This design was run with modified .lib files in place of the original ASAP7 PDK's. Gate delays, capacitances and power were changed (see the excerpt below), so these are not the results of the original ASAP7. The PDK's .lef, .gds and wire RC files are unchanged.

<file path="config.mk">
export PLATFORM = asap7
export DESIGN_NAME = controlador_jogo
export DESIGN_NICKNAME = d
export VERILOG_FILES = /design/src/rtl/controlador_jogo.sv
export SDC_FILE = /design/constraint.sdc
export NUM_CORES = 1
export LEC_CHECK = 0
export BUFFER_PORTS_ARGS = -buffer_cell BUFx4_ASAP7_75t_R
export CAP_MARGIN = 20
export CORE_AREA = 1 1 9.7 9.9
export CORNER = TC
export DETAILED_ROUTE_END_ITERATION = 8
export DIE_AREA = 0 0 10.7 10.9
export GPL_TIMING_DRIVEN = 0
export SYNTH_ARGS = -nofsm -noshare
export SYNTH_HDL_FRONTEND = slang
export SYNTH_SLANG_ARGS = --single-unit
export TC_NLDM_LIB_FILES = /design/modified/asap7sc7p5t_AO_RVT_TT_nldm_211120.lib /design/modified/asap7sc7p5t_INVBUF_RVT_TT_nldm_220122.lib /design/modified/asap7sc7p5t_OA_RVT_TT_nldm_211120.lib /design/modified/asap7sc7p5t_SIMPLE_RVT_TT_nldm_211120.lib /design/modified/asap7sc7p5t_SEQ_RVT_TT_nldm_220123.lib
</file>
<file path="constraint.sdc">
# times in ps, capacitances in fF
create_clock -name clock -period 180 [get_ports clock]
set_input_delay 18 -clock clock [delete_from_list [all_inputs] [get_ports clock]]
set_output_delay 18 -clock clock [all_outputs]
set_load 1 [all_outputs]
</file>
<file path="src/rtl/controlador_jogo.sv">
// rtl/controlador_jogo.sv - game-mode controller for the 4-digit seven-segment display
//
// Parameters:
//   TICK_DIV   clocks per display scan tick (>= 2)
//   N_MAPAS    selectable maps, 1..8
//   MAX_TIROS  shot limit, 1..15, active only when LIMITE_TIROS_EN is defined
// Build macro:
//   LIMITE_TIROS_EN  power off automatically on the shot that reaches MAX_TIROS
// Ports:
//   clock, reset_n                       rising-edge clock, synchronous active-low reset
//   btn_liga/confirma/avanca/linha       debounced button levels
//   DESLIGADO, PREPARACAO, ATAQUE        one-hot mode
//   mapa, coordColuna, coordLinha        map and attack coordinates
//   tiro_valido, tiros                   shot pulse and shot count
//   tick_varredura                       one-cycle scan enable every TICK_DIV clocks
module controlador_jogo #(
  parameter int TICK_DIV  = 50000,
  parameter int N_MAPAS   = 5,
  parameter int MAX_TIROS = 10
) (
  input  logic       clock,
  input  logic       reset_n,
  input  logic       btn_liga,
  input  logic       btn_confirma,
  input  logic       btn_avanca,
  input  logic       btn_linha,
  output logic       DESLIGADO,
  output logic       PREPARACAO,
  output logic       ATAQUE,
  output logic [2:0] mapa,
  output logic [2:0] coordColuna,
  output logic [2:0] coordLinha,
  output logic       tiro_valido,
  output logic [3:0] tiros,
  output logic       tick_varredura
);

  localparam int CW = $clog2(TICK_DIV);

`ifdef LIMITE_TIROS_EN
  localparam bit LIMITE_EN = 1'b1;
`else
  localparam bit LIMITE_EN = 1'b0;
`endif

  typedef enum logic [2:0] {
    S_DESLIGADO  = 3'b001,
    S_PREPARACAO = 3'b010,
    S_ATAQUE     = 3'b100
  } estado_t;

  estado_t         estado_q, estado_d;
  logic [3:0]      btn_prev_q, btn_prev_d;  // {linha, avanca, confirma, liga}
  logic [2:0]      mapa_q, mapa_d;
  logic [2:0]      col_q, col_d;
  logic [2:0]      lin_q, lin_d;
  logic [3:0]      tiros_q, tiros_d;
  logic            tiro_valido_q, tiro_valido_d;
  logic            tick_q, tick_d;
  logic [CW-1:0]   cnt_q, cnt_d;

  logic [3:0]      btn_now;
  logic [3:0]      press;
  logic [3:0]      tiros_inc;

  always_comb begin
    btn_now   = {btn_linha, btn_avanca, btn_confirma, btn_liga};
    press     = btn_now & ~btn_prev_q;
    tiros_inc = (tiros_q == 4'hF) ? tiros_q : tiros_q + 4'd1;

    estado_d      = estado_q;
    btn_prev_d    = btn_now;
    mapa_d        = mapa_q;
    col_d         = col_q;
    lin_d         = lin_q;
    tiros_d       = tiros_q;
    tiro_valido_d = 1'b0;

    // Scan counter runs regardless of mode; tick is registered on the wrap edge.
    if (cnt_q == CW'(TICK_DIV - 1)) begin
      cnt_d  = '0;
      tick_d = 1'b1;
    end else begin
      cnt_d  = cnt_q + 1'b1;
      tick_d = 1'b0;
    end

    // Priority liga > confirma > avanca/linha; losers are dropped, not queued.
    case (estado_q)
      S_DESLIGADO: begin
        if (press[0]) begin
          estado_d = S_PREPARACAO;
          mapa_d   = '0;
          col_d    = '0;
          lin_d    = '0;
          tiros_d  = '0;
        end
      end
      S_PREPARACAO: begin
        if (press[0]) begin
          estado_d = S_DESLIGADO;
        end else if (press[1]) begin
          estado_d = S_ATAQUE;
          col_d    = '0;
          lin_d    = '0;
        end else if (press[2]) begin
          mapa_d = (mapa_q == 3'(N_MAPAS - 1)) ? 3'd0 : mapa_q + 3'd1;
        end
      end
      S_ATAQUE: begin
        if (press[0]) begin
          estado_d = S_DESLIGADO;
        end else if (press[1]) begin
          tiro_valido_d = 1'b1;
          tiros_d       = tiros_inc;
          if (LIMITE_EN && (tiros_inc == 4'(MAX_TIROS))) begin
            estado_d = S_DESLIGADO;
          end
        end else begin
          // 3-bit coordinates wrap 7 -> 0 on their own.
          if (press[2]) col_d = col_q + 3'd1;
          if (press[3]) lin_d = lin_q + 3'd1;
        end
      end
      default: estado_d = S_DESLIGADO;
    endcase
  end

  always_ff @(posedge clock) begin
    if (!reset_n) begin
      estado_q      <= S_DESLIGADO;
      btn_prev_q    <= 4'hF;  // a button held through reset is not a press
      mapa_q        <= '0;
      col_q         <= '0;
      lin_q         <= '0;
      tiros_q       <= '0;
      tiro_valido_q <= 1'b0;
      tick_q        <= 1'b0;
      cnt_q         <= '0;
    end else begin
      estado_q      <= estado_d;
      btn_prev_q    <= btn_prev_d;
      mapa_q        <= mapa_d;
      col_q         <= col_d;
      lin_q         <= lin_d;
      tiros_q       <= tiros_d;
      tiro_valido_q <= tiro_valido_d;
      tick_q        <= tick_d;
      cnt_q         <= cnt_d;
    end
  end

  assign DESLIGADO      = (estado_q == S_DESLIGADO);
  assign PREPARACAO     = (estado_q == S_PREPARACAO);
  assign ATAQUE         = (estado_q == S_ATAQUE);
  assign mapa           = mapa_q;
  assign coordColuna    = col_q;
  assign coordLinha     = lin_q;
  assign tiro_valido    = tiro_valido_q;
  assign tiros          = tiros_q;
  assign tick_varredura = tick_q;

endmodule

</file>
<file path="asap7_excerpts/config.mk">
# From asap7/config.mk (excerpt)
# A value set with ?= is a default, which the design's own settings replace.
export DONT_USE_CELLS          = *x1p*_ASAP7* *xp*_ASAP7*
export DONT_USE_CELLS          += SDF* ICG*
export IO_PLACER_H             ?= M4
export IO_PLACER_V             ?= M5
export MIN_ROUTING_LAYER       ?= M2
export MIN_CLK_ROUTING_LAYER   ?= M4
export MAX_ROUTING_LAYER       ?= M7
</file>
<file path="asap7_excerpts/tech.lef">
# From asap7/lef/asap7_tech_1x_201209.lef (excerpt)
LAYER M2
  TYPE ROUTING ;
  DIRECTION HORIZONTAL ;
  WIDTH 0.018 ;
  PITCH 0.045 0.036 ;
END M2
LAYER M3
  TYPE ROUTING ;
  DIRECTION VERTICAL ;
  PITCH 0.036 ;
  WIDTH 0.018 ;
END M3
LAYER M4
  TYPE ROUTING ;
  DIRECTION HORIZONTAL ;
  PITCH 0.048 ;
  WIDTH 0.024 ;
END M4
LAYER M5
  TYPE ROUTING ;
  DIRECTION VERTICAL ;
  PITCH 0.048 ;
  WIDTH 0.024 ;
END M5
LAYER M6
  TYPE ROUTING ;
  DIRECTION HORIZONTAL ;
  PITCH 0.064 ;
  WIDTH 0.032 ;
END M6
LAYER M7
  TYPE ROUTING ;
  DIRECTION VERTICAL ;
  PITCH 0.064 ;
  WIDTH 0.032 ;
  TYPE ROUTING ;
  DIRECTION VERTICAL ;
END M7
# From asap7/lef/asap7sc7p5t_28_R_1x_220121a.lef (excerpt)
SITE asap7sc7p5t
  CLASS CORE ;
  SIZE 0.054 BY 0.270 ;
END asap7sc7p5t
</file>
<file path="asap7_excerpts/setRC.tcl">
# From asap7/setRC.tcl (excerpt)
# Resistance in kohm and capacitance in fF, per um of wire. Final timing uses extracted values instead.
set_layer_rc -layer M2 -resistance 4.62311E-02 -capacitance 1.84542E-01
set_layer_rc -layer M3 -resistance 3.63251E-02 -capacitance 1.53955E-01
set_layer_rc -layer M4 -resistance 2.03083E-02 -capacitance 1.89434E-01
set_layer_rc -layer M5 -resistance 1.93005E-02 -capacitance 1.71593E-01
set_layer_rc -layer M6 -resistance 1.18619E-02 -capacitance 1.76146E-01
set_layer_rc -layer M7 -resistance 1.25311E-02 -capacitance 1.47030E-01
set_wire_rc -signal -resistance 3.23151E-02 -capacitance 1.73323E-01
set_wire_rc -clock -resistance 5.13971E-02 -capacitance 1.44549E-01
</file>
<file path="asap7_excerpts/modified/cells.lib">
/* Modified .lib (not the original ASAP7 values) */
/* An excerpt, not the whole library; the values are the modified ones that the flow read. Cells:
   for some kinds of gate, the type with the most total area after synthesis of run 1. It also
   covers part of the worst setup path after synthesis of run 1. Some of that path's arcs have their
   delay table, with only the index points near the path's slews and loads. Of an arc's conditions,
   only those that set its delay on the path are kept. The other tables are samples, cut to their
   first index points. All files have the units and conditions of the first. Everything else is left
   out. */
/* /design/modified/asap7sc7p5t_AO_RVT_TT_nldm_211120.lib (modified) */
library (asap7sc7p5t_AO_RVT_TT_nldm_211120) {
  delay_model : table_lookup;
  capacitive_load_unit (1,ff);
  leakage_power_unit : "1pW";
  time_unit : "1ps";
  voltage_unit : "1V";
  input_threshold_pct_fall : 50;
  input_threshold_pct_rise : 50;
  nom_voltage : 0.7;
  output_threshold_pct_fall : 50;
  output_threshold_pct_rise : 50;
  slew_lower_threshold_pct_fall : 10;
  slew_lower_threshold_pct_rise : 10;
  slew_upper_threshold_pct_fall : 90;
  slew_upper_threshold_pct_rise : 90;
  lu_table_template (delay_template_7x7_x1) {
    variable_1 : input_net_transition;
    variable_2 : total_output_net_capacitance;
  }
  cell (AO21x1_ASAP7_75t_R) {
    area : 0.08748;
    leakage_power () {
      value : 60.6665;
    }
    pin (Y) {
      direction : output;
      function : "(A1 * A2) + (B)";
      max_capacitance : 46.08;
      timing () {
        related_pin : "A1";
        timing_sense : positive_unate;
        timing_type : combinational;
        cell_rise (delay_template_7x7_x1) {
          index_1 ("5, 10, 20");
          index_2 ("0.72, 1.44, 2.88");
          values ( \
            "11.1068, 13.2868, 17.248", \
            "11.8448, 14.0237, 17.9814", \
            "13.2005, 15.3817, 19.3474" \
          );
        }
      }
    }
    pin (A1) {
      direction : input;
      capacitance : 0.45594;
    }
    pin (A2) {
      direction : input;
      capacitance : 0.467416;
    }
    pin (B) {
      direction : input;
      capacitance : 0.468004;
    }
  }
}
/* /design/modified/asap7sc7p5t_INVBUF_RVT_TT_nldm_220122.lib (modified) */
library (asap7sc7p5t_INVBUF_RVT_TT_nldm_211120) {
  lu_table_template (delay_template_7x7_x1) {
    variable_1 : input_net_transition;
    variable_2 : total_output_net_capacitance;
  }
  cell (BUFx2_ASAP7_75t_R) {
    area : 0.0729;
    leakage_power () {
      value : 83.2199;
    }
    pin (Y) {
      direction : output;
      function : "A";
      max_capacitance : 92.16;
      timing () {
        related_pin : "A";
        timing_sense : positive_unate;
        timing_type : combinational;
        cell_rise (delay_template_7x7_x1) {
          index_1 ("5, 10, 20");
          index_2 ("1.44, 2.88");
          values ( \
            "17.8247, 21.3145", \
            "19.6957, 23.1122", \
            "23.096, 26.5356" \
          );
        }
      }
    }
    pin (A) {
      direction : input;
      capacitance : 0.379338;
    }
  }
  cell (INVx1_ASAP7_75t_R) {
    area : 0.04374;
    leakage_power () {
      value : 40.4155;
    }
    pin (Y) {
      direction : output;
      function : "!A";
      max_capacitance : 46.08;
      timing () {
        related_pin : "A";
        timing_sense : negative_unate;
        timing_type : combinational;
        cell_rise (delay_template_7x7_x1) {
          index_1 ("5, 10, 20");
          index_2 ("0.72, 1.44");
          values ( \
            "6.00922, 8.56189", \
            "7.56844, 10.1058", \
            "10.0861, 13.2837" \
          );
        }
      }
    }
    pin (A) {
      direction : input;
      capacitance : 0.452547;
    }
  }
}
/* /design/modified/asap7sc7p5t_OA_RVT_TT_nldm_211120.lib (modified) */
library (asap7sc7p5t_OA_RVT_TT_nldm_211120) {
  lu_table_template (delay_template_7x7_x1) {
    variable_1 : input_net_transition;
    variable_2 : total_output_net_capacitance;
  }
  cell (OA21x2_ASAP7_75t_R) {
    area : 0.10206;
    leakage_power () {
      value : 71.1288;
    }
    pin (Y) {
      direction : output;
      function : "(A1 * B) + (A2 * B)";
      max_capacitance : 92.16;
      timing () {
        related_pin : "A1";
        timing_sense : positive_unate;
        timing_type : combinational;
        cell_rise (delay_template_7x7_x1) {
          index_1 ("5, 10, 20");
          index_2 ("1.44, 2.88, 5.76");
          values ( \
            "20.8246, 24.4656, 30.7851", \
            "22.3261, 25.9646, 32.2764", \
            "25.5943, 29.1776, 35.5004" \
          );
        }
      }
    }
    pin (A1) {
      direction : input;
      capacitance : 0.42156;
    }
    pin (A2) {
      direction : input;
      capacitance : 0.444517;
    }
    pin (B) {
      direction : input;
      capacitance : 0.435217;
    }
  }
}
/* /design/modified/asap7sc7p5t_SIMPLE_RVT_TT_nldm_211120.lib (modified) */
library (asap7sc7p5t_SIMPLE_RVT_TT_nldm_211120) {
  lu_table_template (delay_template_7x7_x1) {
    variable_1 : input_net_transition;
    variable_2 : total_output_net_capacitance;
  }
  power_lut_template (power_template_7x7_x1) {
    variable_1 : input_transition_time;
    variable_2 : total_output_net_capacitance;
  }
  cell (AND2x4_ASAP7_75t_R) {
    area : 0.1458;
    pin (Y) {
      direction : output;
      function : "(A * B)";
      max_capacitance : 184.32;
      timing () {
        related_pin : "B";
        timing_sense : positive_unate;
        timing_type : combinational;
        cell_rise (delay_template_7x7_x1) {
          index_1 ("5, 10");
          index_2 ("2.88, 5.76, 11.52");
          values ( \
            "15.5007, 18.4826, 23.6923", \
            "16.7485, 19.7201, 24.9336" \
          );
        }
      }
    }
    pin (A) {
      direction : input;
      capacitance : 1.04328;
    }
    pin (B) {
      direction : input;
      capacitance : 1.00615;
    }
  }
  cell (AND3x1_ASAP7_75t_R) {
    area : 0.08748;
    leakage_power () {
      value : 61.4636;
    }
    pin (Y) {
      direction : output;
      function : "(A * B * C)";
      max_capacitance : 46.08;
      internal_power () {
        related_pin : "C";
        rise_power (power_template_7x7_x1) {
          index_1 ("5, 10, 20");
          index_2 ("0.72, 1.44, 2.88");
          values ( \
            "0.131725, 0.137471, 0.143647", \
            "0.127394, 0.132876, 0.139089", \
            "0.121008, 0.125982, 0.129068" \
          );
        }
      }
    }
    pin (A) {
      direction : input;
      capacitance : 0.60155;
    }
    pin (B) {
      direction : input;
      capacitance : 0.564075;
    }
    pin (C) {
      direction : input;
      capacitance : 0.563336;
    }
  }
  cell (NAND2x1_ASAP7_75t_R) {
    area : 0.08748;
    leakage_power () {
      value : 64.7772;
    }
    pin (Y) {
      direction : output;
      function : "(!A) + (!B)";
      max_capacitance : 46.08;
      timing () {
        related_pin : "A";
        timing_sense : negative_unate;
        timing_type : combinational;
        cell_rise (delay_template_7x7_x1) {
          index_1 ("5, 10");
          index_2 ("0.72, 1.44");
          values ( \
            "7.8866, 10.1394", \
            "9.1903, 11.517" \
          );
        }
      }
      internal_power () {
        related_pin : "B";
        rise_power (power_template_7x7_x1) {
          index_1 ("5, 10, 20");
          index_2 ("0.72, 1.44, 2.88");
          values ( \
            "0.248186, 0.258058, 0.266054", \
            "0.238422, 0.246157, 0.255104", \
            "0.228763, 0.234648, 0.243564" \
          );
        }
      }
    }
    pin (A) {
      direction : input;
      capacitance : 0.752539;
    }
    pin (B) {
      direction : input;
      capacitance : 0.752652;
    }
  }
  cell (NOR2x1_ASAP7_75t_R) {
    area : 0.08748;
    leakage_power () {
      value : 38.5695;
    }
    pin (Y) {
      direction : output;
      function : "(!A * !B)";
      max_capacitance : 46.08;
      timing () {
        related_pin : "A";
        timing_sense : negative_unate;
        timing_type : combinational;
        cell_rise (delay_template_7x7_x1) {
          index_1 ("5, 10, 20");
          index_2 ("0.72, 1.44, 2.88");
          values ( \
            "7.40693, 9.64603, 14.0571", \
            "8.60691, 10.8637, 15.2977", \
            "10.5121, 13.0233, 17.4811" \
          );
        }
      }
    }
    pin (A) {
      direction : input;
      capacitance : 1.01137;
    }
    pin (B) {
      direction : input;
      capacitance : 1.02735;
    }
  }
  cell (OR2x2_ASAP7_75t_R) {
    area : 0.08748;
    leakage_power () {
      value : 64.58;
    }
    pin (Y) {
      direction : output;
      function : "(A) + (B)";
      max_capacitance : 92.16;
    }
    pin (A) {
      direction : input;
      capacitance : 0.395239;
    }
    pin (B) {
      direction : input;
      capacitance : 0.406196;
    }
  }
  cell (OR3x1_ASAP7_75t_R) {
    area : 0.08748;
    pin (Y) {
      direction : output;
      function : "(A) + (B) + (C)";
      max_capacitance : 46.08;
      timing () {
        related_pin : "C";
        timing_sense : positive_unate;
        timing_type : combinational;
        cell_fall (delay_template_7x7_x1) {
          index_1 ("10, 20");
          index_2 ("2.88, 5.76");
          values ( \
            "24.3312, 30.7966", \
            "25.6283, 32.1148" \
          );
        }
      }
    }
    pin (A) {
      direction : input;
      capacitance : 0.461377;
    }
    pin (B) {
      direction : input;
      capacitance : 0.431388;
    }
    pin (C) {
      direction : input;
      capacitance : 0.431611;
    }
  }
  cell (OR4x1_ASAP7_75t_R) {
    area : 0.10206;
    pin (Y) {
      direction : output;
      function : "(A) + (B) + (C) + (D)";
      max_capacitance : 46.08;
      timing () {
        related_pin : "D";
        timing_sense : positive_unate;
        timing_type : combinational;
        cell_fall (delay_template_7x7_x1) {
          index_1 ("5, 10, 20, 40");
          index_2 ("0.72, 1.44");
          values ( \
            "23.1046, 25.6692", \
            "23.7413, 26.298", \
            "24.9159, 27.4857", \
            "27.0656, 29.6279" \
          );
        }
      }
    }
    pin (A) {
      direction : input;
      capacitance : 0.465016;
    }
    pin (B) {
      direction : input;
      capacitance : 0.430447;
    }
    pin (C) {
      direction : input;
      capacitance : 0.427266;
    }
    pin (D) {
      direction : input;
      capacitance : 0.442441;
    }
  }
  cell (OR5x1_ASAP7_75t_R) {
    area : 0.11664;
    pin (Y) {
      direction : output;
      function : "(A) + (B) + (C) + (D) + (E)";
      max_capacitance : 46.08;
      timing () {
        related_pin : "A";
        timing_sense : positive_unate;
        timing_type : combinational;
        cell_fall (delay_template_7x7_x1) {
          index_1 ("10, 20, 40, 80");
          index_2 ("1.44, 2.88");
          values ( \
            "26.5431, 31.123", \
            "27.8519, 32.4256", \
            "31.1458, 35.7043", \
            "36.9937, 41.6489" \
          );
        }
      }
    }
    pin (A) {
      direction : input;
      capacitance : 0.402996;
    }
    pin (B) {
      direction : input;
      capacitance : 0.36634;
    }
    pin (C) {
      direction : input;
      capacitance : 0.365045;
    }
    pin (D) {
      direction : input;
      capacitance : 0.365536;
    }
    pin (E) {
      direction : input;
      capacitance : 0.394636;
    }
  }
  cell (XNOR2x2_ASAP7_75t_R) {
    area : 0.16038;
    leakage_power () {
      value : 151.384;
    }
    pin (Y) {
      direction : output;
      function : "(A * B) + (!A * !B)";
      max_capacitance : 92.16;
    }
    pin (A) {
      direction : input;
      capacitance : 0.836483;
    }
    pin (B) {
      direction : input;
      capacitance : 0.808699;
    }
  }
  cell (XOR2x2_ASAP7_75t_R) {
    area : 0.16038;
    pin (Y) {
      direction : output;
      function : "(A * !B) + (!A * B)";
      max_capacitance : 92.16;
      timing () {
        related_pin : "B";
        timing_sense : negative_unate;
        timing_type : combinational;
        when : "A";
        cell_rise (delay_template_7x7_x1) {
          index_1 ("5, 10, 20");
          index_2 ("1.44, 2.88, 5.76");
          values ( \
            "20.4967, 22.8846, 26.9892", \
            "21.5932, 23.9813, 28.0699", \
            "23.7758, 26.1636, 30.2644" \
          );
        }
      }
    }
    pin (A) {
      direction : input;
      capacitance : 0.79192;
    }
    pin (B) {
      direction : input;
      capacitance : 0.835947;
    }
  }
}
/* /design/modified/asap7sc7p5t_SEQ_RVT_TT_nldm_220123.lib (modified) */
library (asap7sc7p5t_SEQ_RVT_TT_nldm_220123) {
  lu_table_template (delay_template_7x7) {
    variable_1 : input_net_transition;
    variable_2 : total_output_net_capacitance;
  }
  power_lut_template (passive_power_template_7x1) {
    variable_1 : input_transition_time;
  }
  cell (DFFHQNx1_ASAP7_75t_R) {
    area : 0.2916;
    leakage_power () {
      value : 170.005;
    }
    pin (QN) {
      direction : output;
      function : "IQN";
      max_capacitance : 46.08;
      timing () {
        related_pin : "CLK";
        timing_sense : non_unate;
        timing_type : rising_edge;
        cell_fall (delay_template_7x7) {
          index_1 ("5, 10");
          index_2 ("1.44, 2.88, 5.76, 11.52");
          values ( \
            "34.9341, 40.672, 49.2461, 63.4819", \
            "36.1329, 41.8713, 50.4458, 64.678" \
          );
        }
      }
    }
    pin (CLK) {
      direction : input;
      capacitance : 0.436757;
      internal_power () {
        when : "(!D * !QN)";
        fall_power (passive_power_template_7x1) {
          index_1 ("5, 10");
          values ( \
            "0.751726, 0.747231" \
          );
        }
      }
    }
    pin (D) {
      direction : input;
      capacitance : 0.514116;
    }
    ff (IQN,IQNN) {
      clocked_on : "CLK";
      next_state : "!D";
    }
  }
}
</file>
The following results are with the modified .lib, not the original.
# ---- Use of the excerpt's cells after synthesis of run 1
# lib_cell count area_um2
set synth_cells_by_type {}
lappend synth_cells_by_type {DFFHQNx1 38 11.081}
lappend synth_cells_by_type {NAND2x1 16 1.400}
lappend synth_cells_by_type {AND3x1 15 1.312}
lappend synth_cells_by_type {INVx1 22 0.962}
lappend synth_cells_by_type {BUFx2 12 0.875}
lappend synth_cells_by_type {NOR2x1 10 0.875}
lappend synth_cells_by_type {OR2x2 10 0.875}
lappend synth_cells_by_type {OR3x1 10 0.875}
lappend synth_cells_by_type {OA21x2 7 0.714}
lappend synth_cells_by_type {XNOR2x2 4 0.642}
lappend synth_cells_by_type {AO21x1 7 0.612}
lappend synth_cells_by_type {XOR2x2 3 0.481}
lappend synth_cells_by_type {AND2x4 2 0.292}
lappend synth_cells_by_type {OR5x1 2 0.233}
lappend synth_cells_by_type {OR4x1 2 0.204}
lappend synth_cells_by_type {{types not in the excerpt (12)} 54 5.774}
lappend synth_cells_by_type {{all cells} 214 27.206}

# ---- Cell delays on the worst setup path before layout of run 1
# No wires, ideal clock.
dict set report synth_launch {
  kind {reg2reg}
  launch_clock_arrival_ps 0.0
}
# lib_cell arc edges in_slew_ps output_load_fF arc_delay_ps
set synth_arcs {}
lappend synth_arcs {DFFHQNx1 CLK->QN rise->fall 0.0 3.43 41.1}
lappend synth_arcs {OR5x1 A->Y fall->fall 26.5 2.53 32.4}
lappend synth_arcs {OR5x1 E->Y fall->fall 18.4 2.14 35.4}
lappend synth_arcs {OR3x1 C->Y fall->fall 16.7 2.98 25.4}
lappend synth_arcs {OR4x1 D->Y fall->fall 16.8 1.38 26.9}
lappend synth_arcs {XOR2x2 B->Y fall->rise 11.9 1.01 21.3}
lappend synth_arcs {AND2x4 B->Y rise->rise 6.9 0.51 13.5}
dict set report synth_capture {
  arrival_ps 196.0
  required_ps 171.7
  slack_ps -24.3
}

The following results are with the modified .lib, not the original.
==> results.py, run 1 <==
metrics = {
    "route": {
        "wl_per_cell_um": 1.442,
        "drt_iter0_drc": 30,
        "wl_m2_um": 190,
        "route.vias.total": 1884,
        "antenna_left": 0,
        "vias_per_cell": 5.744,
        "firstDrtPassIters": 4,
        "remaining_drc_errors": 0,
        "routed_wl_um": 473,
        "wl_m3_um": 242,
        "wl_m4_um": 27,
        "routed.top_layer": "M5",
    },
    "yosys": {
        "synthesis.nets": 220,
        "yosysSeqAreaShare_pct": 40.73,
        "syn_avg_cell_area_sq_um": 0.1271,
        "yosysWarnings": 1,
        "mappedNetlistArea_sq_um": 27.21,
        "synth_cell_types": 27,
        "syn_inst": 214,
        "ys_ff_latch": 38,
    },
    "hold_path": {
        "hold_start": "btn_liga",
        "min_delay_worst_endpoint": "btn_prev_q[0]$_SDFF_PN1_",
        "hold_class": "in2reg",
        "hold_depth": 3,
    },
    "placed_design": {
        "placement.io_buffers": 23,
        "dp_hpwl_um": 324.4,
        "placed_cell_area_sq_um": 31.68,
        "place.gp.congestion": 0.5538,
    },
    "setup_path": {
        "worstSetupPathType": "reg2reg",
        "worstReg2RegStart": "cnt_q[0]$_SDFF_PP0_",
        "crit_fanout": 5,
        "reg2regPathDepth": 6,
        "crit_path_frequent_cell": "OR5x1",
        "r2r_slack_ps": -26,
        "arrival_ps": 254,
        "crit_chain": "OR5x1, OR5x1, OR3x1, OR4x1, XOR2x2, AND2x4",
        "r2r_end": "cnt_q[15]$_SDFF_PP0_",
        "start_kind": "flip-flop",
        "crit_slowest_cell": "DFFHQNx1",
        "worst_setup_path_end_kind": "flip-flop",
        "required_ps": 227,
        "max_stage_delay_ps": 44,
    },
    "clock_tree": {
        "h-tree-depth": 2,
        "cts_tree": "done",
        "cts_made_buffers": 5,
        "clock_sinks": 38,
        "clk_path_buf_depth": 2,
        "clock_latency_ps": 54,
        "cts.clk_slew.worst_paths_ps": 39,
        "root_buffer": "BUFx2",
    },
    "timing": {
        "maxSlewHeadroom_pct": 87.48,
        "hold_viol": 0,
        "finalCriticalPeriod_ps": 206.5,
        "whs_ps": 7.163,
        "period_share_pct": 114.7,
        "fin_worst_skew_ps": 5.915,
        "worst_slack_ps": -26.46,
        "rsz0062_at_grt": "yes",
        "slew_viol_final": 0,
        "setup_viol": 25,
        "worst_pin_slew_ps": 40.06,
        "fmax_ghz": 4.844,
    },
    "power": {
        "vdd_ir_drop_max_mv": 3.258,
        "p_leak_nw": 25.98,
        "power.total_mw": 0.5028,
        "p_per_area_nw_per_um2": 13920,
    },
    "status": {
        "status": "complete, but fails checks",
        "violations": "setup timing",
    },
    "layout": {
        "fin_area_sq_um": 36.13,
        "mostFrequentLayoutCell": "DFFHQNx1",
        "most-common-layout-cells": "DFFHQNx1 (38), BUFx6f (31), BUFx4 (20), INVx1 (18), BUFx2 (14)",
        "drive_above_1_share_pct": 49.24,
        "nets": 269,
        "syn2layout_area_growth_pct": 32.80,
        "diodes": 0,
        "nFillCells": 371,
    },
    "floorplanning": {
        "start_util_pct": 36.44,
        "dieArea_sq_um": 116.6,
        "die_y_um": 10.90,
        "die_w_um": 10.70,
        "coreArea_sq_um": 74.65,
        "fp-row-count": 32,
        "ios": 24,
    },
    "global_route": {
        "grt_max_degree": 14,
        "grt_pass1_vias": 1840,
        "grt-ovfl-total": 0,
        "grt_pass1_wl_um": 789,
        "grt_usage_pct": 5.181,
    },
    "job": {
        "max_cap_viol_count": 0,
    },
}
-- how the worst max path moves through the flow --
| stage | start | end | slack [ps] |
|---|---|---|---|
| after global placement | cnt_q[0]$_SDFF_PP0_ | cnt_q[15]$_SDFF_PP0_ | -34 |
| after floorplan | cnt_q[0]$_SDFF_PP0_ | cnt_q[15]$_SDFF_PP0_ | -24 |
| after detailed placement | cnt_q[0]$_SDFF_PP0_ | cnt_q[15]$_SDFF_PP0_ | -34 |
| after global routing | cnt_q[0]$_SDFF_PP0_ | cnt_q[15]$_SDFF_PP0_ | -32 |
| after CTS | cnt_q[4]$_SDFF_PP0_ | cnt_q[15]$_SDFF_PP0_ | -30 |
| final | cnt_q[0]$_SDFF_PP0_ | cnt_q[15]$_SDFF_PP0_ | -26 |
-- kinds of logic (layout without fill, tap and decap cells) --
group                  after synthesis  after routing  synth area share [%]
buffers and inverters               40             90                 9.110
flip-flops                          38             38                 40.73
AND/OR/NAND/NOR                    100            100                 34.62
XOR/XNOR                             7              7                 4.126
AO/OA/AOI/OAI                       29             29                 11.41
-- synth_stat cells --
cell	n	area (sq um)
AO21x1	7	0.6124
NOR2x1	10	0.8748
OR5x1	2	0.2333
XNOR2x2	4	0.6415
NAND3x1	2	0.3208
NAND2x1	16	1.400
AND2x4	2	0.2916
OAI21x1	5	0.5832
DFFHQNx1	38	11.08
AO221x1	1	0.1458
OR4x1	2	0.2041
OA211x2	4	0.4666
AO32x1	3	0.3499
AND2x2	11	0.9623
BUFx3	4	0.3499
BUFx2	12	0.8748
BUFx6f	2	0.2916
AND4x1	10	1.021
OA21x2	7	0.7144
OR2x2	10	0.8748
AND5x1	2	0.2333
INVx1	22	0.9623
OR3x1	10	0.8748
AND3x1	15	1.312
AND3x2	8	0.8165
AOI21x1	2	0.2333
XOR2x2	3	0.4811
-- area by class of cell --
type | instances | area (sq um) | share of cell area (%)
multi-input cells | 136 | 14.26 | 39.47
flip-flops and latches | 38 | 11.08 | 30.67
repair buffers | 49 | 6.124 | 16.95
well taps | 64 | 1.866 | 5.165
plain buffers | 11 | 1.094 | 3.027
inverters | 22 | 1.050 | 2.906
clock buffers | 5 | 0.3645 | 1.009
clock inverters | 3 | 0.2916 | 0.8071
-- flip-flops by register name (all words and copies together) (netlist names) --
register	count
cnt_q	16
tiros	4
tiro_valido	1
mapa	3
coordLinha	3
tick_varredura	1
coordColuna	3
btn_prev_q	4
estado_q	3
-- report_power, final --
| group | switching [mW] | internal [mW] | total, mW |
|---|---|---|---|
| clock | 0.0839 | 0.0360 | 0.120 |
| combinational | 0.0180 | 0.0314 | 0.0494 |
| sequential | 0.00332 | 0.330 | 0.333 |
| total | 0.105 | 0.397 | 0.503 |
-- worst max-delay path: cells and delay by family, from the launching register on --
family / cells / cell delay, ps
DFF: 1 / 44
and+or+nand+nor: 5 / 135
xor gates and xnor gates: 1 / 21
-- per-layer routing --
layer  track usage, %  vias to the layer above
M7                  0                        -
M5              1.875                        0
M3              10.02                       70
M2              11.57                      984
M6                  0                        0
M1                  -                      811
M4              1.843                       19
-- repair_timing --
action | CTS | global route
endpoints found under the setup margin | 28 | 27
pin swaps | 30 | 14
hold buffers | 0 | 2
endpoints found under the hold margin | 0 | 2
gates cloned | 1 | 0
resized for setup | 17 | 4
setup buffers | 18 | 5
-- through the flow --
| stage | utilization, % | std cells | setup WS [ps] | setup TNS [ps] |
|---|---|---|---|---|
| floorplan | - | 214 | -24.26 | -143.5 |
| global placement | 42.44 | 301 | -33.70 | -370.1 |
| detailed placement | 42.44 | 301 | -33.86 | -386.9 |
| CTS | 47.07 | 322 | -30.42 | -301.7 |
| global route | 48.40 | 328 | -31.73 | -411.6 |
| finish | 48.40 | 328 | -26.46 | -294.6 |
No activity file was read; power rests on OpenSTA's default activity.
==> run 2, diff against run 1 <==
--- a/config.mk
+++ b/config.mk
@@ -7,11 +7,12 @@
 export LEC_CHECK = 0
 export BUFFER_PORTS_ARGS = -buffer_cell BUFx4_ASAP7_75t_R
 export CAP_MARGIN = 20
-export CORE_AREA = 1 1 9.7 9.9
+export CORE_AREA = 1 1 8.4 8.6
 export CORNER = TC
 export DETAILED_ROUTE_END_ITERATION = 8
-export DIE_AREA = 0 0 10.7 10.9
+export DIE_AREA = 0 0 9.4 9.6
 export GPL_TIMING_DRIVEN = 0
+export PLACE_DENSITY = 0.75
 export SYNTH_ARGS = -nofsm -noshare
 export SYNTH_HDL_FRONTEND = slang
 export SYNTH_SLANG_ARGS = --single-unit
The following results are with the modified .lib, not the original.
==> results.py, run 2 (synthesis gave the netlist of run 1 again) <==
metrics = {
    "status": {
        "status": "complete, but fails checks",
        "violations": "setup timing",
    },
    "route": {
        "routed_wl_um": 496,
        "wl_m4_um": 47,
        "firstDrtPassIters": 2,
        "route.vias.total": 1939,
        "wl_per_cell_um": 1.570,
        "wl_m3_um": 244,
        "remaining_drc_errors": 0,
        "drt_iter0_drc": 24,
        "vias_per_cell": 6.136,
        "antenna_left": 0,
        "routed.top_layer": "M5",
        "wl_m2_um": 188,
    },
    "timing": {
        "rsz0062_at_grt": "yes",
        "setup_viol": 23,
        "worst_pin_slew_ps": 41.13,
        "period_share_pct": 118.8,
        "finalCriticalPeriod_ps": 213.8,
        "hold_viol": 0,
        "slew_viol_final": 0,
        "maxSlewHeadroom_pct": 87.15,
        "fin_worst_skew_ps": 4.681,
        "fmax_ghz": 4.678,
        "worst_slack_ps": -33.75,
        "whs_ps": 8.352,
    },
    "layout": {
        "final_util_pct": 66.72,
        "diodes": 0,
        "most-common-layout-cells": "DFFHQNx1 (38), BUFx6f (29), BUFx4 (20), INVx1 (18)",
        "syn2layout_area_growth_pct": 31.30,
        "mostFrequentLayoutCell": "DFFHQNx1",
        "largest_reg_flops": 16,
        "nets": 267,
        "drive_above_1_share_pct": 48.47,
        "regMostFlops": "cnt_q",
    },
    "power": {
        "vdd_ir_drop_max_mv": 3.725,
        "p_per_area_nw_per_um2": 14120,
        "switching_power_mw": 0.09738,
        "power.total_mw": 0.5045,
        "swShare_pct": 19.30,
        "p_leak_nw": 25.70,
        "power_frac_clock_pct": 23.6,
        "seqPwrFrac_pct": 66.1,
        "pwr-share-comb_pct": 10.3,
        "power.internal_mw": 0.4071,
    },
    "floorplanning": {
        "die_y_um": 9.600,
        "dieArea_sq_um": 90.24,
        "fp-row-count": 27,
        "ios": 24,
        "coreArea_sq_um": 53.54,
        "die_w_um": 9.400,
        "start_util_pct": 50.82,
    },
    "placed_design": {
        "place_ws_ps": -33.73,
        "placement.io_buffers": 23,
        "dp_hpwl_um": 319.9,
        "place.gp.congestion": 0.5035,
    },
    "job": {
        "max_cap_viol_count": 0,
    },
    "global_route": {
        "grt_max_degree": 12,
        "grt_pass1_vias": 1883,
        "grt_usage_pct": 7.210,
        "grt_pass1_wl_um": 823,
        "grt-ovfl-total": 0,
    },
    "clock_tree": {
        "hold_buffers": 0,
        "clock_latency_ps": 53,
        "cts.clk_slew.worst_paths_ps": 36,
        "cts_tree": "done",
        "clk_path_buf_depth": 2,
        "h-tree-depth": 2,
        "cts_made_buffers": 5,
        "root_buffer": "BUFx2",
        "clock_sinks": 38,
    },
    "setup_path": {
        "worst_setup_path_end_kind": "flip-flop",
        "required_ps": 231,
        "crit_fanout": 5,
        "start_kind": "flip-flop",
        "worstSetupPathType": "reg2reg",
        "arrival_ps": 265,
    },
    "hold_path": {
        "hold_class": "in2reg",
    },
}
[run 2: cell types whose count changed in the layout (fill, tap and decap cells not counted), sizes merged]
cell | before | now
INV | 25 | 23
[run 2: worst paths after layout]
check                             startpoint                    endpoint  depth (start not counted)  slack, ps
hold / removal                     btn_linha    btn_prev_q[3]$_SDFF_PN1_                          3          8
hold reg to reg   coordLinha[1]$_SDFFE_PN0P_  coordLinha[1]$_SDFFE_PN0P_                          2         46
setup reg to reg         cnt_q[1]$_SDFF_PP0_        cnt_q[11]$_SDFF_PP0_                          8        -34
setup / recovery         cnt_q[1]$_SDFF_PP0_        cnt_q[11]$_SDFF_PP0_                          8        -34
[run 2: what timing repair did]
| item | in CTS | in global routing |
|---|---|---|
| hold endpoints to repair | 0 | 0 |
| setup endpoints to repair | 28 | 27 |
| gates cloned | 1 | 0 |
| setup buffers | 20 | 3 |
| pin swaps | 22 | 19 |
| resized for setup | 18 | 3 |
[run 2: area by class of cell]
type	count	area [sq um]
fillers	277	17.82
multi-input cells	136	14.24
flip-flops and latches	38	11.08
repair buffers	47	6.036
well taps	54	1.575
plain buffers	11	1.094
inverters	22	1.064
clock buffers	7	0.5395
clock inverters	1	0.08748
[run 2: power groups by stage]
stage               Clock (mW)  Sequential [mW]  Combinational [mW]
floorplan                    0            0.348              0.0280
CTS                      0.121            0.333              0.0511
global route             0.129            0.334              0.0540
finish                   0.119            0.334              0.0519
detailed placement           0            0.349              0.0359
global placement             0            0.349              0.0358
[run 2: routing by layer]
layer	vias to the layer above	GRT usage, %
M7	-	0
M6	0	0
M2	1017	15.81
M1	807	-
M4	16	2.646
M5	0	2.191
M3	99	14.41
[run 2: metrics by stage]
stage / TNS (ps) / cell area [sq um] / std cells
floorplan: -143.5 / 27.47 / 214
global placement: -362.1 / 31.39 / 291
detailed placement: -369.2 / 31.39 / 291
CTS: -398.9 / 35.23 / 314
global route: -580.5 / 35.72 / 316
finish: -442.9 / 35.72 / 316
[run 2: worst max-delay path: stages (launching register included)]
cell      delay, ps
DFFHQNx1         43
BUFx6f           21
OR4x1            25
INVx1             8
AND5x1           29
AND4x1           30
NOR2x1           15
BUFx6f           25
AND3x2           15
==> run 3, diff against run 2 <==
--- a/config.mk
+++ b/config.mk
@@ -5,14 +5,15 @@
 export SDC_FILE = /design/constraint.sdc
 export NUM_CORES = 1
 export LEC_CHECK = 0
+export ABC_AREA = 1
 export BUFFER_PORTS_ARGS = -buffer_cell BUFx4_ASAP7_75t_R
 export CAP_MARGIN = 20
-export CORE_AREA = 1 1 8.4 8.6
+export CORE_AREA = 1 1 9 9.2
 export CORNER = TC
 export DETAILED_ROUTE_END_ITERATION = 8
-export DIE_AREA = 0 0 9.4 9.6
+export DIE_AREA = 0 0 10 10.2
 export GPL_TIMING_DRIVEN = 0
-export PLACE_DENSITY = 0.75
+export PLACE_DENSITY = 0.77
 export SYNTH_ARGS = -nofsm -noshare
 export SYNTH_HDL_FRONTEND = slang
 export SYNTH_SLANG_ARGS = --single-unit
The following results are with the modified .lib, not the original.
==> results.py, run 3 <==
metrics = {
    "clock_tree": {
        "clk_path_buf_depth": 2,
        "root_buffer": "BUFx2",
        "h-tree-depth": 2,
        "cts_tree": "done",
        "cts.clk_slew.worst_paths_ps": 33,
        "clock_sinks": 38,
        "cts_made_buffers": 5,
        "clock_latency_ps": 52,
    },
    "yosys": {
        "ys.flop_type": "DFFHQNx1",
        "syn_inst": 257,
        "synth-compound-area-share_pct": 16.54,
        "syn_avg_cell_area_sq_um": 0.1307,
        "synthesis.nets": 263,
        "ys_ff_latch": 38,
        "synth_most_common_cell": "DFFHQNx1",
        "ys_async_sr_fraction_pct": 0,
        "yosysSeqAreaShare_pct": 33.00,
        "synth_comb_area_leader": "simple AND/OR/NAND/NOR gates",
        "mappedNetlistArea_sq_um": 33.58,
        "synth_common_cells": "DFFHQNx1 (38), INVx1 (35), AOI21x1 (26), NAND2x1 (23), NOR2x1 (23)",
        "synth_area_leader_cell": "DFFHQNx1",
        "synth_xor_area_share_pct": 6.687,
        "synthTopCellsByArea": "DFFHQNx1 (33%), AOI21x1 (9.0%), NAND2x1 (6.0%)",
        "yosysWarnings": 1,
        "synth_cell_types": 30,
        "synthAdderAreaFrac_pct": 0,
        "synthSimpleGateAreaFrac_pct": 33.56,
        "synth_top_area_share_pct": 33.00,
    },
    "layout": {
        "final_util_pct": 60.70,
        "drive_above_1_share_pct": 34.13,
        "mostFrequentLayoutCell": "DFFHQNx1",
        "nFillCells": 367,
        "nets": 300,
        "syn2layout_area_growth_pct": 16.24,
        "diodes": 0,
        "most-common-layout-cells": "DFFHQNx1 (38), INVx1 (34), AOI21x1 (26), NOR2x1 (23), NAND2x1 (23)",
        "largest_reg_flops": 16,
        "regMostFlops": "cnt_q",
        "final_cells": 353,
        "fin_area_sq_um": 39.03,
    },
    "global_route": {
        "grt_pass1_wl_um": 789,
        "grt_max_degree": 11,
        "grt-ovfl-total": 0,
        "grt_pass1_vias": 1898,
        "grt_usage_pct": 6.011,
    },
    "timing": {
        "setup_viol": 0,
        "rsz0062_at_grt": "yes",
        "fin_worst_skew_ps": 5.686,
        "whs_ps": 7.770,
        "period_share_pct": 98.57,
        "worst_pin_slew_ps": 62.33,
        "fmax_ghz": 5.636,
        "finalCriticalPeriod_ps": 177.4,
        "hold_viol": 0,
        "worst_slack_ps": 2.574,
        "maxSlewHeadroom_pct": 80.52,
        "slew_viol_final": 0,
    },
    "setup_path": {
        "worst_setup_path_end_kind": "flip-flop",
        "crit_buf_inv": 3,
        "worstSetupPathType": "reg2reg",
        "reg2regPathDepth": 9,
        "crit_fanout": 6,
        "crit_path_frequent_cell": "BUFx6f",
        "crit_chain": "BUFx6f, NAND2x2, NOR2x2, BUFx6f, NAND2x1, AOI21x1, NOR2x1, OA21x2, BUFx2",
        "max_stage_delay_ps": 38,
        "crit_slowest_cell": "DFFHQNx1",
        "arrival_ps": 219,
        "required_ps": 222,
        "critPathTopFamily": "buffers and inverters",
        "path_depth": 9,
        "start_kind": "flip-flop",
    },
    "route": {
        "antenna_left": 0,
        "wl_m2_um": 191,
        "routed_wl_um": 465,
        "remaining_drc_errors": 0,
        "vias_per_cell": 5.708,
        "route.vias.total": 2015,
        "wl_m4_um": 30,
        "firstDrtPassIters": 2,
        "drt_iter0_drc": 11,
        "wl_per_cell_um": 1.317,
        "wl_m3_um": 229,
    },
    "placed_design": {
        "place_ws_ps": -4.342,
        "placed_cell_area_sq_um": 37.57,
        "dp.cells": 339,
        "place.gp.congestion": 0.5070,
        "placement.io_buffers": 22,
        "dp_hpwl_um": 355,
    },
    "status": {
        "status": "finished clean",
    },
    "hold_path": {
        "hold_class": "in2reg",
        "hold_depth": 3,
    },
    "floorplanning": {
        "fp-row-count": 30,
        "die_w_um": 10,
        "die_y_um": 10.20,
        "dieArea_sq_um": 102.0,
        "ios": 24,
        "coreArea_sq_um": 64.30,
        "start_util_pct": 52.22,
    },
    "job": {
        "max_cap_viol_count": 0,
    },
    "power": {
        "p_leak_nw": 23.65,
        "vdd_ir_drop_max_mv": 3.069,
        "p_per_area_nw_per_um2": 13220,
    },
}
[run 3: changes by cell type after synthesis, moves of 7 or more]
cell	change
NOR2x2	+7
AND3x1	-10
AND3x2	-8
INVx1	+13
NAND2x1	+7
XOR2x2	+7
NOR2x1	+13
AND4x1	-10
AND2x2	-8
AOI21x1	+24
NAND3x1	+10
[run 3: timing repair]
item / 4_1_cts / 5_1_grt
hold buffers: 3 / 0
pin swaps: 2 / 3
resized for setup: 3 / 2
setup buffers: 5 / 1
endpoints found under the hold margin: 6 / 0
endpoints found under the setup margin: 13 / 8
[run 3: report_power, final]
group,switching (mW),internal [mW]
sequential,0.00462,0.334
clock,0.0724,0.0281
combinational,0.0386,0.0382
[run 3: metal layers]
layer / part of all wire [%] / track usage (%)
M7: 0 / 0
M5: 3.0 / 2.271
M2: 41 / 12.41
M4: 6.5 / 2.244
M3: 49 / 12.29
M6: 0 / 0
[run 3: path summary, 6_finish.rpt]
path,startpoint,to,slack (ps)
min,btn_confirma,btn_prev_q[1]$_SDFF_PN1_,8
max reg2reg,estado_q[0]$_SDFFE_PN1P_,estado_q[2]$_SDFFE_PN0P_,3
min reg2reg,tiros[3]$_SDFFE_PN0P_,tiros[3]$_SDFFE_PN0P_,35
max,estado_q[0]$_SDFFE_PN1P_,estado_q[2]$_SDFFE_PN0P_,3
[run 3: layout make-up]
class                      instances  area, sq um  area share [%]
multi-input combinational        166        19.07           48.86
sequential                        38        11.08           28.39
timing repair buffer              31        3.383           8.666
inverter                          39        1.808           4.632
tap                               60        1.750           4.483
buffer                            13        1.516           3.885
clock buffer                       5       0.3645          0.9339
clock inverter                     1      0.05832          0.1494
[run 3: logic make-up after synthesis]
kind of cell	Yosys count
buf+inv	53
xor+xnor	14
simple gates	103
compound gates	49
flops	38
[run 3: through the flow]
step	setup TNS, ps	total power [mW]
floorplan	0	0.4133
global placement	-15.12	0.4252
detailed placement	-21.82	0.4257
CTS	0	0.5164
global route	-4.375	0.5293
finish	0	0.5161
[run 3: tightest hold or removal path: stages]
cell and delay [ps]:
BUFx4 23, OR2x2 14, BUFx2 17
